==> config.mk <==
export PLATFORM = ihp-sg13g2
export DESIGN_NAME = fwd_mux_pipe
export DESIGN_NICKNAME = d
export VERILOG_FILES = /design/src/rtl/fwd_pkg.sv /design/src/rtl/mux_nto1.sv /design/src/rtl/fwd_mux_pipe.sv
export SDC_FILE = /design/constraint.sdc
export NUM_CORES = 1
export LEC_CHECK = 0
export ABC_AREA = 1
export BUFFER_PORTS_ARGS = -buffer_cell sg13g2_buf_4
export CORE_MARGIN = 24
export CORE_UTILIZATION = 32
export DETAILED_ROUTE_END_ITERATION = 10
export PLACE_DENSITY = 0.51
export SLEW_MARGIN = 15
export SYNTH_ARGS = -nofsm -noshare
export SYNTH_HDL_FRONTEND = slang
export SYNTH_SLANG_ARGS = --single-unit
==> constraint.sdc <==
create_clock -name clk -period 0.9 [get_ports clk]
set_input_delay 0.225 -clock clk [delete_from_list [all_inputs] [get_ports clk]]
set_output_delay 0.225 -clock clk [all_outputs]
set_load 0.02 [all_outputs]
==> src/rtl/fwd_pkg.sv <==
// Shared types and defaults for the forwarding mux pipeline: buffer state encoding,
// default widths and the select-width helper.
package fwd_pkg;

  localparam int DEF_DATA_W  = 32;
  localparam int DEF_NUM_SRC = 3;

  typedef enum logic [1:0] {
    ST_EMPTY = 2'd0,
    ST_ONE   = 2'd1,
    ST_TWO   = 2'd2
  } buf_state_t;

  // A single source bit is still needed when NUM_SRC is 2.
  function automatic int sel_width(input int n);
    return (n > 2) ? $clog2(n) : 1;
  endfunction

endpackage

==> src/rtl/mux_nto1.sv <==
// Combinational N-to-1 operand selector; out-of-range selects fall back to source 0.
// Zero latency, no flow control.
module mux_nto1
  import fwd_pkg::*;
#(
  parameter int DATA_W  = DEF_DATA_W,
  parameter int NUM_SRC = DEF_NUM_SRC,
  localparam int SEL_W  = sel_width(NUM_SRC)
) (
  input  logic [NUM_SRC*DATA_W-1:0] i_data,
  input  logic [SEL_W-1:0]          i_sel,
  output logic [DATA_W-1:0]         o_data
);

  always_comb begin
    o_data = i_data[DATA_W-1:0];
    for (int k = 1; k < NUM_SRC; k++) begin
      if (i_sel == SEL_W'(k)) begin
        o_data = i_data[k*DATA_W +: DATA_W];
      end
    end
  end

endmodule

==> src/rtl/fwd_mux_pipe.sv <==
// Operand select feeding a 2-entry skid buffer: 1-cycle latency, in_ready drops (registered)
// when both entries are held. Optional sticky bad-select flag under FWD_MUX_SEL_ERR_EN.
module fwd_mux_pipe
  import fwd_pkg::*;
#(
  parameter int DATA_W  = DEF_DATA_W,
  parameter int NUM_SRC = DEF_NUM_SRC,
  localparam int SEL_W  = sel_width(NUM_SRC)
) (
  input  logic                      clk,
  input  logic                      rst_n,
  input  logic [NUM_SRC*DATA_W-1:0] in_data,
  input  logic [SEL_W-1:0]          in_sel,
  input  logic                      in_valid,
  output logic                      in_ready,
  output logic [DATA_W-1:0]         out_data,
  output logic                      out_valid,
  input  logic                      out_ready,
  input  logic                      flush,
  output logic                      sel_err
);

  buf_state_t        r_state;
  buf_state_t        w_state_nxt;
  logic [DATA_W-1:0] r_head;
  logic [DATA_W-1:0] r_skid;
  logic              r_in_rdy;
  logic [DATA_W-1:0] w_sel_dat;
  logic              w_push;
  logic              w_pop;

  mux_nto1 #(
    .DATA_W  (DATA_W),
    .NUM_SRC (NUM_SRC)
  ) u_mux (
    .i_data (in_data),
    .i_sel  (in_sel),
    .o_data (w_sel_dat)
  );

  // A push coinciding with flush is dropped, so it never counts as accepted.
  assign w_push    = in_valid & r_in_rdy & ~flush;
  assign w_pop     = out_valid & out_ready;
  assign out_valid = (r_state != ST_EMPTY);
  assign out_data  = r_head;
  assign in_ready  = r_in_rdy;

  always_comb begin
    w_state_nxt = r_state;
    if (flush) begin
      w_state_nxt = ST_EMPTY;
    end else begin
      case (r_state)
        ST_EMPTY: if (w_push) w_state_nxt = ST_ONE;
        ST_ONE: begin
          if (w_push && !w_pop)      w_state_nxt = ST_TWO;
          else if (!w_push && w_pop) w_state_nxt = ST_EMPTY;
        end
        ST_TWO:   if (w_pop) w_state_nxt = ST_ONE;
        default:  w_state_nxt = ST_EMPTY;
      endcase
    end
  end

  always_ff @(posedge clk or negedge rst_n) begin
    if (!rst_n) begin
      r_state  <= ST_EMPTY;
      r_in_rdy <= 1'b0;
    end else begin
      r_state  <= w_state_nxt;
      r_in_rdy <= (w_state_nxt != ST_TWO);
    end
  end

  // Head always holds the oldest entry; the skid slot only fills while head is stalled.
  always_ff @(posedge clk or negedge rst_n) begin
    if (!rst_n) begin
      r_head <= '0;
      r_skid <= '0;
    end else if (!flush) begin
      case (r_state)
        ST_EMPTY: if (w_push) r_head <= w_sel_dat;
        ST_ONE: begin
          if (w_push && w_pop) r_head <= w_sel_dat;
          else if (w_push)     r_skid <= w_sel_dat;
        end
        ST_TWO:   if (w_pop) r_head <= r_skid;
        default:  ;
      endcase
    end
  end

`ifdef FWD_MUX_SEL_ERR_EN
  localparam logic [SEL_W:0] LP_NUM_SRC = (SEL_W+1)'(NUM_SRC);
  logic r_sel_err;

  always_ff @(posedge clk or negedge rst_n) begin
    if (!rst_n) begin
      r_sel_err <= 1'b0;
    end else if (w_push && ({1'b0, in_sel} >= LP_NUM_SRC)) begin
      r_sel_err <= 1'b1;
    end
  end

  assign sel_err = r_sel_err;
`else
  assign sel_err = 1'b0;
`endif

endmodule

==> ihp-sg13g2_excerpts/config.mk <==
# Some lines of ihp-sg13g2/config.mk
# The design's config.mk overrides what is set with ?=.
export DONT_USE_CELLS += \
sg13g2_lgcp_1 \
sg13g2_sighold \
sg13g2_slgcp_1 \
sg13g2_dfrbp_2
export CORE_MARGIN ?= 17.5
export PLACE_DENSITY ?= 0.65
export MIN_ROUTING_LAYER    ?= Metal2
export MAX_ROUTING_LAYER    ?= Metal5
==> ihp-sg13g2_excerpts/tech.lef <==
# Some lines of ihp-sg13g2/lef/sg13g2_tech.lef
LAYER Metal2
  TYPE ROUTING ;
  DIRECTION VERTICAL ;
  PITCH 0.48 ;
  WIDTH 0.20 ;
END Metal2
LAYER Metal3
  TYPE ROUTING ;
  DIRECTION HORIZONTAL ;
  PITCH 0.42 ;
  WIDTH 0.20 ;
END Metal3
LAYER Metal4
  TYPE ROUTING ;
  DIRECTION VERTICAL ;
  PITCH 0.48 ;
  WIDTH 0.20 ;
END Metal4
LAYER Metal5
  TYPE ROUTING ;
  DIRECTION HORIZONTAL ;
  PITCH 0.42 ;
  WIDTH 0.20 ;
END Metal5
# Some lines of ihp-sg13g2/lef/sg13g2_stdcell.lef
SITE CoreSite
  CLASS CORE ;
  SIZE 0.48 BY 3.78 ;
END CoreSite
==> ihp-sg13g2_excerpts/setRC.tcl <==
# Some lines of ihp-sg13g2/setRC.tcl
# kohm/um and pF/um, for estimates until the routed wires are extracted.
set_layer_rc -layer Metal2 -resistance 2.53519E-03 -capacitance 1.69121E-04
set_layer_rc -layer Metal3 -resistance 1.54329E-03 -capacitance 1.82832E-04
set_layer_rc -layer Metal4 -resistance 6.31424E-04 -capacitance 1.66454E-04
set_layer_rc -layer Metal5 -resistance 6.84051E-04 -capacitance 8.57431E-05
set_wire_rc -signal -resistance 2.07259E-03 -capacitance 1.73072E-04
set_wire_rc -clock -resistance 2.48603E-03 -capacitance 1.44812E-04
==> ihp-sg13g2_excerpts/cells.lib <==
/* Parts of the Liberty data used for synthesis and timing (excerpt, values as in the source). It
   holds, for a selection of cell families, the type with the most total area after synthesis (run
   1). It also covers part of the worst setup path after synthesis (run 1). Delay tables are given
   for some arcs of that path. Further tables are examples, with their first few index points only.
   Everything else is left out. */
/* ihp-sg13g2/lib/sg13g2_stdcell_typ_1p20V_25C.lib */
library (sg13g2_stdcell_typ_1p20V_25C) {
  delay_model : table_lookup;
  capacitive_load_unit (1,pf);
  leakage_power_unit : "1pW";
  time_unit : "1ns";
  voltage_unit : "1V";
  nom_temperature : 25;
  nom_voltage : 1.2;
  operating_conditions (sg13g2_stdcell_typ_1p20V_25C) {
    process : 1;
    temperature : 25;
    voltage : 1.2;
  }
  lu_table_template (TIMING_DELAY_7x7ds1) {
    variable_1 : input_net_transition;
    variable_2 : total_output_net_capacitance;
  }
  power_lut_template (passive_POWER_7x1ds1) {
    variable_1 : input_transition_time;
  }
  cell (sg13g2_a21oi_1) {
    area : 9.072;
    cell_leakage_power : 114.477;
    pin (Y) {
      direction : "output";
      function : "!((A1*A2)+B1)";
    }
    pin (A1) {
      direction : "input";
      capacitance : 0.00301392;
      rise_capacitance : 0.00298592;
      fall_capacitance : 0.00304192;
    }
    pin (A2) {
      direction : "input";
      capacitance : 0.00304949;
      rise_capacitance : 0.00309582;
      fall_capacitance : 0.00300316;
    }
    pin (B1) {
      direction : "input";
      capacitance : 0.00287829;
      rise_capacitance : 0.0029488;
      fall_capacitance : 0.00280779;
    }
  }
  cell (sg13g2_buf_8) {
    area : 23.5872;
    pin (X) {
      direction : "output";
      function : "A";
      timing () {
        related_pin : "A";
        timing_sense : positive_unate;
        timing_type : combinational;
        cell_fall (TIMING_DELAY_7x7ds1) {
          index_1 ("0.0186, 0.0966, 0.174, 0.3294, 0.6408, 1.263, 2.5074");
          index_2 ("0.001, 0.1872, 0.312, 0.5184, 0.864, 1.44, 2.4");
          values ( \
            "0.0630408, 0.128584, 0.164302, 0.222447, 0.319423, 0.480942, 0.749679", \
            "0.100198, 0.166951, 0.202729, 0.260967, 0.357986, 0.519298, 0.787991", \
            "0.124937, 0.193854, 0.229647, 0.287936, 0.384826, 0.546217, 0.814808", \
            "0.160674, 0.234479, 0.270332, 0.328381, 0.425315, 0.58644, 0.855168", \
            "0.209615, 0.292884, 0.329405, 0.386781, 0.483137, 0.643491, 0.912004", \
            "0.270826, 0.368124, 0.405768, 0.465241, 0.5607, 0.720198, 0.98756", \
            "0.347584, 0.465706, 0.509064, 0.569767, 0.666411, 0.82741, 1.09411" \
          );
        }
      }
    }
    pin (A) {
      direction : "input";
      capacitance : 0.00856578;
      rise_capacitance : 0.00870885;
      fall_capacitance : 0.00842272;
    }
  }
  cell (sg13g2_dfrbpq_1) {
    area : 48.9888;
    cell_leakage_power : 510.516;
    pin (Q) {
      direction : "output";
      function : "IQ";
    }
    pin (CLK) {
      direction : "input";
      capacitance : 0.00276968;
      rise_capacitance : 0.00296935;
      fall_capacitance : 0.00253673;
      internal_power () {
        rise_power (passive_POWER_7x1ds1) {
          index_1 ("0.0186, 0.0966, 0.174");
          values ( \
            "0.0110468, 0.0106605, 0.0106869" \
          );
        }
      }
    }
    pin (D) {
      direction : "input";
      capacitance : 0.00141962;
      rise_capacitance : 0.00140953;
      fall_capacitance : 0.00142972;
    }
    pin (RESET_B) {
      direction : "input";
      capacitance : 0.00508666;
      rise_capacitance : 0.00509659;
      fall_capacitance : 0.00507838;
    }
    ff (IQ,IQN) {
      clear : "RESET_B'";
      clocked_on : "CLK";
      next_state : "D";
    }
  }
  cell (sg13g2_nand2_1) {
    area : 7.2576;
    cell_leakage_power : 81.2456;
    pin (Y) {
      direction : "output";
      function : "!(A*B)";
    }
    pin (A) {
      direction : "input";
      capacitance : 0.00288593;
      rise_capacitance : 0.00292764;
      fall_capacitance : 0.00284422;
    }
    pin (B) {
      direction : "input";
      capacitance : 0.00297812;
      rise_capacitance : 0.00309603;
      fall_capacitance : 0.0028602;
    }
  }
  cell (sg13g2_nand2_2) {
    area : 10.8864;
    pin (Y) {
      direction : "output";
      function : "!(A*B)";
      timing () {
        related_pin : "B";
        timing_sense : negative_unate;
        timing_type : combinational;
        cell_fall (TIMING_DELAY_7x7ds1) {
          index_1 ("0.0186, 0.0966, 0.174, 0.3294, 0.6408, 1.263, 2.5074");
          index_2 ("0.001, 0.0468, 0.078, 0.1296, 0.216, 0.36, 0.6");
          values ( \
            "0.0335398, 0.133185, 0.199677, 0.309473, 0.493418, 0.799786, 1.31017", \
            "0.0573555, 0.170153, 0.237361, 0.347459, 0.53152, 0.838136, 1.34871", \
            "0.0707263, 0.201703, 0.271956, 0.383336, 0.567648, 0.874229, 1.38559", \
            "0.0874377, 0.253501, 0.332187, 0.450887, 0.638709, 0.946017, 1.45676", \
            "0.109149, 0.33448, 0.431088, 0.567201, 0.771483, 1.08904, 1.60204", \
            "0.141235, 0.454795, 0.580609, 0.752435, 0.993675, 1.34648, 1.8855", \
            "0.190172, 0.620193, 0.797667, 1.02807, 1.33693, 1.76615, 2.37824" \
          );
        }
      }
    }
    pin (A) {
      direction : "input";
      capacitance : 0.00559162;
      rise_capacitance : 0.00568422;
      fall_capacitance : 0.00549903;
    }
    pin (B) {
      direction : "input";
      capacitance : 0.00571313;
      rise_capacitance : 0.00595231;
      fall_capacitance : 0.00547395;
    }
  }
}
# Word-level counts from Yosys, hierarchy flattened

Cells that the tools add are included.
Widths: inputs -> output; s select.

Flip-flop bits (word level): 67
Output and inout bits: 35
Bits of input ports: 103
Word-level logic and storage cells: 39

Bitwise operators: 5
Mux-type cells: 12
Equal/unequal tests: 8
Reductions and logical operators: 10

Operators with widths:

| kind               | number |
|---|---|
| $mux 32            | 5 |
| $pmux 32 s3        | 1 |
| $mux 2             | 5 |
| $ne 2x2->1 const B | 4 |
| $pmux 2 s3         | 1 |
| $reduce_and 5->1   | 1 |
| $eq 2x1->1 const B | 2 |
| $eq 2x2->1 const B | 2 |
| $reduce_and 4->1   | 1 |
| $and 1x1->1        | 3 |
| $logic_and 1x1->1  | 3 |
| $reduce_bool 3->1  | 1 |
| $logic_not 1->1    | 2 |
| $logic_not 2->1    | 1 |
| $not 1->1          | 2 |
| $reduce_bool 2->1  | 1 |

# Logic depth before layout (Yosys ltp)

Gate-level depths: netlist (run 1).

Depth in word-level cells: 9
Mapped depth: 9
Depth with buffers taken out: 8

# Hierarchy

Synthesis (run 1) repeated with hierarchy kept, for this count alone.

Cells, all modules: 580
Area, all modules: 7992.4 µm²

By module, submodules not included:

| module       | sequential area each (µm²) | cells each | instances | area each (µm²) |
|---|---|---|---|---|
| fwd_mux_pipe | 3282.2                     | 368        | 1         | 5842.3 |
| mux_nto1     | 0.0                        | 212        | 1         | 2150.1 |

# Worst setup path after synthesis (run 1)

OpenSTA, ideal clock, no wires.

Kind: reg2reg
Start: register r_in_rdy (netlist: in_ready)
End: register r_head[13] (netlist: out_data[13])
Arrival: 786 ps
Period minus slack after synthesis: 905 ps
Stages on the path, launching flop included: 9
Setup slack: -5 ps
Path buffers: 2
Data required time: 781 ps
Library setup time: 119 ps
Cells stage by stage: dfrbpq_1 nand2_2 nor2_2 nand2_2 and2_1 buf_4 buf_8 nand2_2 nand2_1

Cells in the longest elaborated chain, start to end: 5
Elaborated cells between the ends (all ways): 6
Those cells by class: eq/ne (2); bitwise (2); reduce/logical (2)

Ends and longest elaborated chain:

| item                           | line               | source |
|---|---|---|
| start: declaration             | fwd_mux_pipe.sv:27 | `logic r_in_rdy;` |
| start signal: assignment       | fwd_mux_pipe.sv:71 | `r_in_rdy <= (w_state_nxt != ST_TWO);` |
| $and 1x1->1 (*) (2 in series)  | fwd_mux_pipe.sv:42 | `assign w_push = in_valid & r_in_rdy & ~flush;` |
| $logic_and 1x1->1              | fwd_mux_pipe.sv:84 | `if (w_push && w_pop) r_head <= w_sel_dat;` |
| $ne 2x2->1 (no line)           | -                  |  |
| $reduce_and 5->1 (no line) (*) | -                  |  |
| end signal: assignment         | fwd_mux_pipe.sv:82 | `ST_EMPTY: if (w_push) r_head <= w_sel_dat;` |
| end signal: assignment         | fwd_mux_pipe.sv:84 |  |
| end signal: assignment         | fwd_mux_pipe.sv:87 | `ST_TWO: if (w_pop) r_head <= r_skid;` |
| end: declaration               | fwd_mux_pipe.sv:25 | `logic [DATA_W-1:0] r_head;` |

Every way passes the cells marked *; elsewhere a longest branch is shown, timed or not.
A chain may end at the register's enable or synchronous reset.

# Worst setup path after layout (run 1)

Start: register r_state[0]
End: register r_head[12] (netlist: out_data[12])

Cells in the longest elaborated chain, start to end: 5
Elaborated cells between the ends (all ways): 12
Those cells by class: eq/ne (5); mux (1); bitwise (1); reduce/logical (5)

Ends and longest elaborated chain:

| item                       | line               | source |
|---|---|---|
| start: declaration         | fwd_mux_pipe.sv:23 | `buf_state_t r_state;` |
| start signal: assignment   | fwd_mux_pipe.sv:70 | `r_state <= w_state_nxt;` |
| $reduce_bool 2->1          | fwd_mux_pipe.sv:44 | `assign out_valid = (r_state != ST_EMPTY);` |
| $and 1x1->1                | fwd_mux_pipe.sv:43 | `assign w_pop = out_valid & out_ready;` |
| $logic_and 1x1->1          | fwd_mux_pipe.sv:84 |  |
| $ne 2x2->1 (no line)       | -                  |  |
| $reduce_and 5->1 (no line) | -                  |  |

Parallel ways exist; a longest one is shown, timed or not.

# Cells and area after synthesis (run 1), for the excerpt's cell types

Instances and area:

| cell                          | number | area of all instances (µm²) |
|---|---|---|
| dfrbpq_1                      | 67     | 3282.2 |
| nand2_1                       | 198    | 1437.0 |
| a21oi_1                       | 98     | 889.1 |
| nand2_2                       | 32     | 348.4 |
| buf_8                         | 5      | 117.9 |
| types not in the excerpt (14) | 218    | 1823.5 |
| all cells                     | 618    | 7898.1 |

# Cell delays on the worst setup path before layout (run 1)

OpenSTA, ideal clock, no wires.

Kind: reg2reg
Clock arrival at the launching flip-flop: 0.0000 ns

Arc by arc:

| cell     | timing arc | edge in and out | input transition (ns) | fanout | load capacitance (pF) | arc delay (ns) | arrival at the output (ns) |
|---|---|---|---|---|---|---|---|
| dfrbpq_1 | CLK->Q     | rise->rise      | 0.0000                | 2      | 0.0260                | 0.2195         | 0.2195 |
| nand2_2  | B->Y       | rise->fall      | 0.1134                | 2      | 0.0083                | 0.0789         | 0.2984 |
| nor2_2   | B->Y       | fall->rise      | 0.0468                | 2      | 0.0090                | 0.0648         | 0.3632 |
| nand2_2  | B->Y       | rise->fall      | 0.0596                | 6      | 0.0162                | 0.0814         | 0.4446 |
| and2_1   | B->X       | fall->fall      | 0.0686                | 1      | 0.0036                | 0.0910         | 0.5356 |
| buf_4    | A->X       | fall->fall      | 0.0240                | 6      | 0.0338                | 0.0878         | 0.6234 |
| buf_8    | A->X       | fall->fall      | 0.0404                | 10     | 0.0554                | 0.0926         | 0.7161 |
| nand2_2  | A->Y       | fall->rise      | 0.0366                | 1      | 0.0031                | 0.0280         | 0.7441 |
| nand2_1  | B->Y       | rise->fall      | 0.0330                | 1      | 0.0014                | 0.0414         | 0.7855 |

Arrival: 0.7855 ns
Data required time: 0.7809 ns
Setup slack: -0.0046 ns

==> results list, run 1 <==
* Result of the run: complete, but fails checks
- Violations in the final reports: fanout limit, setup timing
- sg13g2_dfrbpq_1 takes more of the synthesized area than any other cell.
- For the pin with the worst max-slew slack, the measured transition is 0.169 ns.
* Ratio of final minimum period to clock period: 1.15
- Counting the buffers created by CTS gives 17.
* Min Tclk post-route: 1.03 ns
- VDD sags by at most 44500 uV.
- The completed layout was analyzed and its total power is 11.2 mW.
* DRT iter0 DRCs: 217
* Count of warnings emitted by yosys: 1
- Clock-pin slew was measured on the worst setup and hold paths at 0.03 ns.
- Antenna diode instance count: 0
- Starting utilization of the core area: 0.333
* Reported max-cap violation count: 0
* Gate count after technology mapping: 618
- The number of hold-slack violations in the final timing report is 0.
- Global placer's final weighted congestion: 0.567
- CTS saw 67 sinks.
- Nets@finish: 955
- For this design the ratio of total power to cell area is 877 nW/um2.
- Area share of the largest cell type after synthesis: 0.416
- For the worst-skew pair, the clock arrives at the later sink with an insertion delay of 0.29 ns.
* DRC: 0
- For this run, the register share of the synthesized area comes to 0.416.
- STA classifies the critical path endpoint as a flip-flop.
- When the netlist entered floorplanning its net count stood at 721.
- CP startpoint kind: flip-flop
- Number of flip-flops and latches in the synthesized netlist: 67
* Worst Path Class, Setup: flip-flop to flip-flop
- At the end of the flow the core is filled with cells to 0.538.
- Max-fanout violation count: 1
- In this run the horizontal extent of the chip is 205 um.
- Data arrival time of the critical path: 1.21 ns
* Final Routed Wirelength: 22.0 mm
- After routing, the total negative slack on setup checks comes to -7.58 ns.
- Data on the critical path is required at its endpoint by 1.07 ns.
- Mean routed wirelength per cell: 25.5 um
* Distinct cell type count of the synthesized netlist: 19
- Number of global-route vias before repair: 4925
* Final design instance area without fill: 12800 um2
* Initial antenna violation count: 0
- Placement Cell Area: 10700 um2
- Number of buffers between clock root and the deepest sink: 2
- The floorplan step defined a die boundary enclosing 42100 um2.
- From synthesis to final layout, the design area changed by 61.7%.
- In the post-route analysis, the smallest setup slack over all paths is -0.133 ns.
- Final max-slew violation count: 0
- Top fanout value on the critical path: 7
* Root Buffer Master: sg13g2_buf_8
* Worst hold slack after final layout: 0.152 ns
- Setup repair after global routing missed its margin: yes
- Combined area of all synthesized cells: 7900 um2
- The first TritonRoute pass finished after 4 iterations.
* Final setup viols: 68
- The top cell types in the final layout, fill and taps aside, are sg13g2_nand2_1 (170), sg13g2_buf_4 (150), sg13g2_nand3_1 (64), sg13g2_dfrbpq_1 (64), sg13g2_a21oi_1 (63).
* Detailed-route via count: 4662
- The average instance in the mapped netlist occupies 12.8 um2.
- The first global-routing pass estimated 32.9 mm of wire.
- Number of levels in the clock H-tree: 4
- Across the routed clock network, the largest skew measured is 0.00337 ns.
- Leaving out fill and tap cells, the most frequent cell in the layout is sg13g2_nand2_1.
- For this run, the total global-route usage over all layers was measured as 0.0688.
- Total global routing overflow: 0
- The count of buffers added on input and output ports is 136.
- Ranking of synthesized cells by area: sg13g2_dfrbpq_1 (42%), sg13g2_nand2_1 (18%), sg13g2_a21oi_1 (11%)
* Top Ports: 138
* Largest net degree at the start of global routing: 17
* HP Class: input pin to asynchronous set/reset pin
* Die boundary height: 205 um
* Maximum frequency from static timing analysis: 968 MHz
- Headroom to the max-slew limit came out at 0.933.
* Leak: 817 nW
- Tap insertion was completed with 0 tapcells.
- Number of antenna-violating nets in the routed design: 0
- Avg Vias per Cell: 5.40
- Ratio of cells with drive above 1 in the final layout: 0.445
- Once detailed placement completed, the half-perimeter wirelength came to 17.7 mm.
- TritonCTS built the clock tree.
* Core ar.: 23700 um2
- Number of cell rows: 40
- Fill cells in the final layout number 1340.
[synthesized netlist by cell type, drive strengths merged]
| cell type | instances |
|---|---|
| nand2 | 230 |
| a21oi | 99 |
| nor2 | 68 |
| dfrbpq | 67 |
| nand3 | 64 |
| buf | 46 |
| inv | 40 |
| and2 | 1 |
| nand3b | 1 |
| nor3 | 1 |
| tielo | 1 |
[cells by family (layout without fill, tap and decap cells)]
| logic type | after synthesis | count (layout) | synth area share |
|---|---|---|---|
| other cells | 1 | 1 | 0.000919 |
| compound gates | 99 | 99 | 0.114 |
| simple gates | 365 | 365 | 0.368 |
| flops | 67 | 67 | 0.416 |
| buf+inv | 86 | 331 | 0.101 |
[stage by stage]
stage,cells,worst slack (ns)
6_report,863,-0.133
3_5_place_dp,821,-0.215
2_1_floorplan,618,0.0156
5_1_grt,863,-0.212
4_1_cts,861,-0.127
3_3_place_gp,821,-0.184
[sequential cells by signal (all words and copies together) (netlist names)]
register	flops
r_skid	32
r_state	2
in_ready	1
out_data	32
[per-layer routing]
metal	global-route usage	wire length, um
Metal2	0.165	11800
Metal5	0	0
Metal3	0.115	9940
Metal4	0	204
[where the power goes]
| group | total, mW | internal, mW | switching [mW] |
|---|---|---|---|
| clock | 3.82 | 2.70 | 1.12 |
| sequential | 5.27 | 4.94 | 0.327 |
| combinational | 2.11 | 1.14 | 0.965 |
| total | 11.2 | 8.78 | 2.41 |
[cell type report]
class                   instances  area (um2)  area share
multi-input cells             464        4230       0.331
tie cells                       1        7.26    0.000568
repair buffers                261        4180       0.328
inverters                      40         247      0.0193
flip-flops and latches         67        3290       0.257
clock buffers                  17         749      0.0587
clock inverters                13        70.8     0.00554
[final timing paths]
check,from,endpoint,slack (ns),cells after the start
setup / recovery,r_state[0],out_data[12],-0.13,7
hold / removal,rst_n,r_skid[7],0.15,1
setup reg to reg,r_state[0],out_data[12],-0.13,7
hold reg to reg,out_data[2],out_data[2],0.29,2
max in group asynchronous,rst_n,r_skid[13],0.49,3
min in group clk,flush,r_state[0],0.17,3
[timing repair]
item | in CTS | in global routing
pin swaps | 19 | 24
resized for setup | 86 | 91
setup buffers | 10 | 3
hold buffers | 0 | 0
setup endpoints to repair | 67 | 70
[worst max-delay path, cell delays in order, from the launching register on]
cell             delay, ns
sg13g2_dfrbpq_2       0.19
sg13g2_buf_1          0.07
sg13g2_nor2_2         0.06
sg13g2_nand3b_1       0.15
sg13g2_and2_2         0.23
sg13g2_buf_8          0.13
sg13g2_nand2_2        0.03
sg13g2_nand2_2        0.04
Power figures use the tool's default switching activity.
==> inputs of run 2 (changes only) <==
--- a/config.mk
+++ b/config.mk
@@ -14,4 +14,5 @@
 export SLEW_MARGIN = 15
 export SYNTH_ARGS = -nofsm -noshare
 export SYNTH_HDL_FRONTEND = slang
+export SYNTH_HIERARCHICAL = 1
 export SYNTH_SLANG_ARGS = --single-unit
==> run 2 against run 1 <==
  * The flow still finishes with violations (fanout limit, setup timing)
  * Clock skew rose by 0.0072 ns
  * Cell area decreased by 4.4%
  * Critical path depth decreased by 3
  * Synthesized area grew 1.2%
  * Sequential power fell by 4%
  * Critical endpoint is now out_valid
  * Highest routed layer unchanged
==> results list, run 2 <==
* Data arrival time of the critical path: 0.72 ns
- Violations in the final reports: fanout limit, setup timing
- Tap cell count: 0
* Placement Cell Area: 11100 um2
- Endpoints failing hold: 0
- Largest net degree at the start of global routing: 17
- Leaving out fill and tap cells, the most frequent cell in the layout is sg13g2_buf_4.
* Distinct cell type count of the synthesized netlist: 21
- Avg Vias per Cell: 5.16
- Top metal layer carrying routed signals: Metal4
- Slowest CP cell: sg13g2_dfrbpq_2
- Core ar.: 24500 um2
- TritonCTS created 17 clock buffers.
- Post-route clock skew: 0.0105 ns
- Detailed-route via count: 4345
* Maximum frequency from static timing analysis: 1050 MHz
* Leak: 877 nW
- The final-report max-slew violation count was 0.
- Largest voltage drop on the vdd net: 24400 uV
- Num Clock Sinks: 67
- Measured along the x axis, the die boundary spans 206 um.
* TritonRoute pass-1 iters: 4
- Reported max-cap violation count: 0
- Min Tclk post-route: 0.948 ns
* Metal4 layer wire length in the routed design: 359 um
- Relative slew margins: 0.907
- The number of nets in the synthesized netlist is 683.
- After routing, the total negative slack on setup checks comes to -1.22 ns.
- Most frequent cell after synthesis: sg13g2_nand2_1
- Setup slack on the critical path of the routed design comes to -0.0484 ns.
* Ranking of synthesized cells by instance count: sg13g2_nand2_1 (106), sg13g2_dfrbpq_1 (67), sg13g2_nand3_1 (67)
* Root Buffer Master: sg13g2_buf_8
- Once detail routing completed, the nets flagged for antenna violations numbered 0.
* Capturing element type of the critical path: primary output
- In the global route stage, overall resource usage came out at 0.0662.
- Port Buffer Count: 136
- The largest total area in the synthesized netlist belongs to sg13g2_dfrbpq_1.
* HP Class: input pin to asynchronous set/reset pin
* DRT iter0 DRCs: 144
* Number of cell rows: 41
* Number of buffers between clock root and the deepest sink: 2
- The floorplan step defined a die boundary enclosing 42500 um2.
- After legalization and detailed placement, the total HPWL measured 17.0 mm.
* Most instantiated flip-flop cell in the synthesis netlist: sg13g2_dfrbpq_1
- Setup repair after global routing could not meet its margin everywhere.
- Gate count after technology mapping: 580
- For this design the ratio of total power to cell area is 915 nW/um2.
* Global placer's final weighted congestion: 0.568
- Of all nets on the critical path, the largest fanout is 2.
* Initial antenna violation count: 0
- Ranking of synthesized cells by area: sg13g2_dfrbpq_1 (41%), sg13g2_nand2_1 (9.6%), sg13g2_nand2_2 (8.7%)
- After detailed routing, the total wire length is 20.4 mm.
- Of the post-synthesis cell area, the dominant cell type holds 0.411.
- Starting utilization of the core area: 0.327
- Ratio of final minimum period to clock period: 1.05
- Nets@finish: 934
- Required time worst endpoint: 0.67 ns
* Routed length on Metal3: 9.10 mm
- The library cells used most frequently in the layout, excluding fill and tap cells, are sg13g2_buf_4 (154), sg13g2_nand2_1 (95), sg13g2_nand2_2 (75).
* Die boundary height: 206 um
- Cells along the critical path: inv_4, buf_1, nand2_2, buf_8
- Top Ports: 138
- Avg Inst Size Synth: 13.8 um2
- The max-fanout violation count is 1.
- After detailed routing, the average wire length per cell comes to 24.2 um.
* Clock transition at the registers of the reported paths: 0.03 ns
- The via count of the first global-routing pass is 4771.
- The first global-routing pass estimated 31.6 mm of wire.
* Final setup viols: 55
* Number of flip-flops and latches in the synthesized netlist: 67
- CTS tree: built
* Register-to-Register Setup Slack: -0.04 ns
- Result of the run: complete, but fails checks
- CTS built an H-tree with a depth of 4.
* CP startpoint kind: flip-flop
- Of the synthesized area, sequential elements account for 0.411.
- Compared with the post-synthesis result, the final layout area differs by 52.8%.
- Antenna diode instance count: 0
- Ratio of cells with drive above 1 in the final layout: 0.443
* DRC: 0
- For this block, wires on Metal2 add up to 10.9 mm.
- The critical path is of the flip-flop to primary output type.
* Final design instance area without fill: 12200 um2
- Clock network latency to the later pin of the worst-skew pair: 0.30 ns
- For this run, the slowest stage of the critical path takes 0.19 ns.
- Total global routing overflow: 0
- Summing every instance area after synthesis gives 7990 um2.
- Count of warnings emitted by yosys: 4
- Transition time at the pin with the least slew margin: 0.233 ns
run 2: changes by cell type after synthesis, sizes merged, moves of 6 or more:
cell | previous run | this run
nand2b | 0 | 32
nor2b | 0 | 64
buf | 46 | 40
o21ai | 0 | 35
nor2 | 68 | 33
nand2 | 230 | 170
a21oi | 99 | 30
run 2: through the flow:
step | power (mW) | setup WS (ns) | hold slack, ns | std cells | utilization
floorplan | 6.21 | -0.176 | 0.267 | 580 | -
global placement | 7.30 | -0.254 | 0.276 | 800 | 0.452
detailed placement | 7.33 | -0.273 | 0.281 | 800 | 0.452
CTS | 11.3 | -0.0857 | 0.145 | 837 | 0.494
global route | 11.7 | -0.119 | 0.127 | 842 | 0.499
finish | 11.2 | -0.0484 | 0.168 | 842 | 0.499
run 2: cell type report:
| type | instances | area [um2] |
|---|---|---|
| clock buffers | 17 | 749 |
| clock inverters | 13 | 70.8 |
| fillers | 1460 | 12300 |
| inverters | 39 | 230 |
| multi-input cells | 433 | 4050 |
| flip-flops and latches | 67 | 3290 |
| tie cells | 1 | 7.26 |
| repair buffers | 272 | 3810 |
run 2: timing repair:
action                                 CTS  global route
pin swaps                                3             9
hold buffers                             0             0
setup endpoints to repair               64            72
endpoints found under the hold margin    0             0
resized for setup                       20            20
setup buffers                            7             8
run 2: where the power goes:
part           switching (mW)  internal (mW)
Clock                    1.13           2.70
Combinational            1.05           1.21
Sequential              0.187           4.90
Total                    2.37           8.81
run 2: final timing paths:
path                                  from      endpoint  cells past startpoint
worst min-delay path                 rst_n    r_state[0]                      1
min in group clk                     flush      in_ready                      4
worst max register to register  r_state[1]  out_data[21]                      9
worst min register to register  r_skid[23]    r_skid[23]                      2
max in group asynchronous            rst_n    r_skid[21]                      2
worst max-delay path            r_state[1]     out_valid                      4
run 2: critical path: cells and delay by family (launching register included):
kind,cells,cell delay [ns]
buf+inv,3,0.19
flops,1,0.19
simple gates,1,0.06
run 2: cells by family (layout without fill, tap and decap cells):
kind of cell	after synthesis	count (layout)	synth area share
and+or+nand+nor	367	367	0.425
DFF	67	67	0.411
buffers and inverters	79	341	0.0888
AOI/OAI and AO/OA	66	66	0.0751
other	1	1	0.000908
run 2: layer usage:
metal | up-vias | GRT usage
Metal1 | 2393 | -
Metal2 | 1892 | 0.163
Metal3 | 60 | 0.108
Metal4 | 0 | 0
Metal5 | - | 0
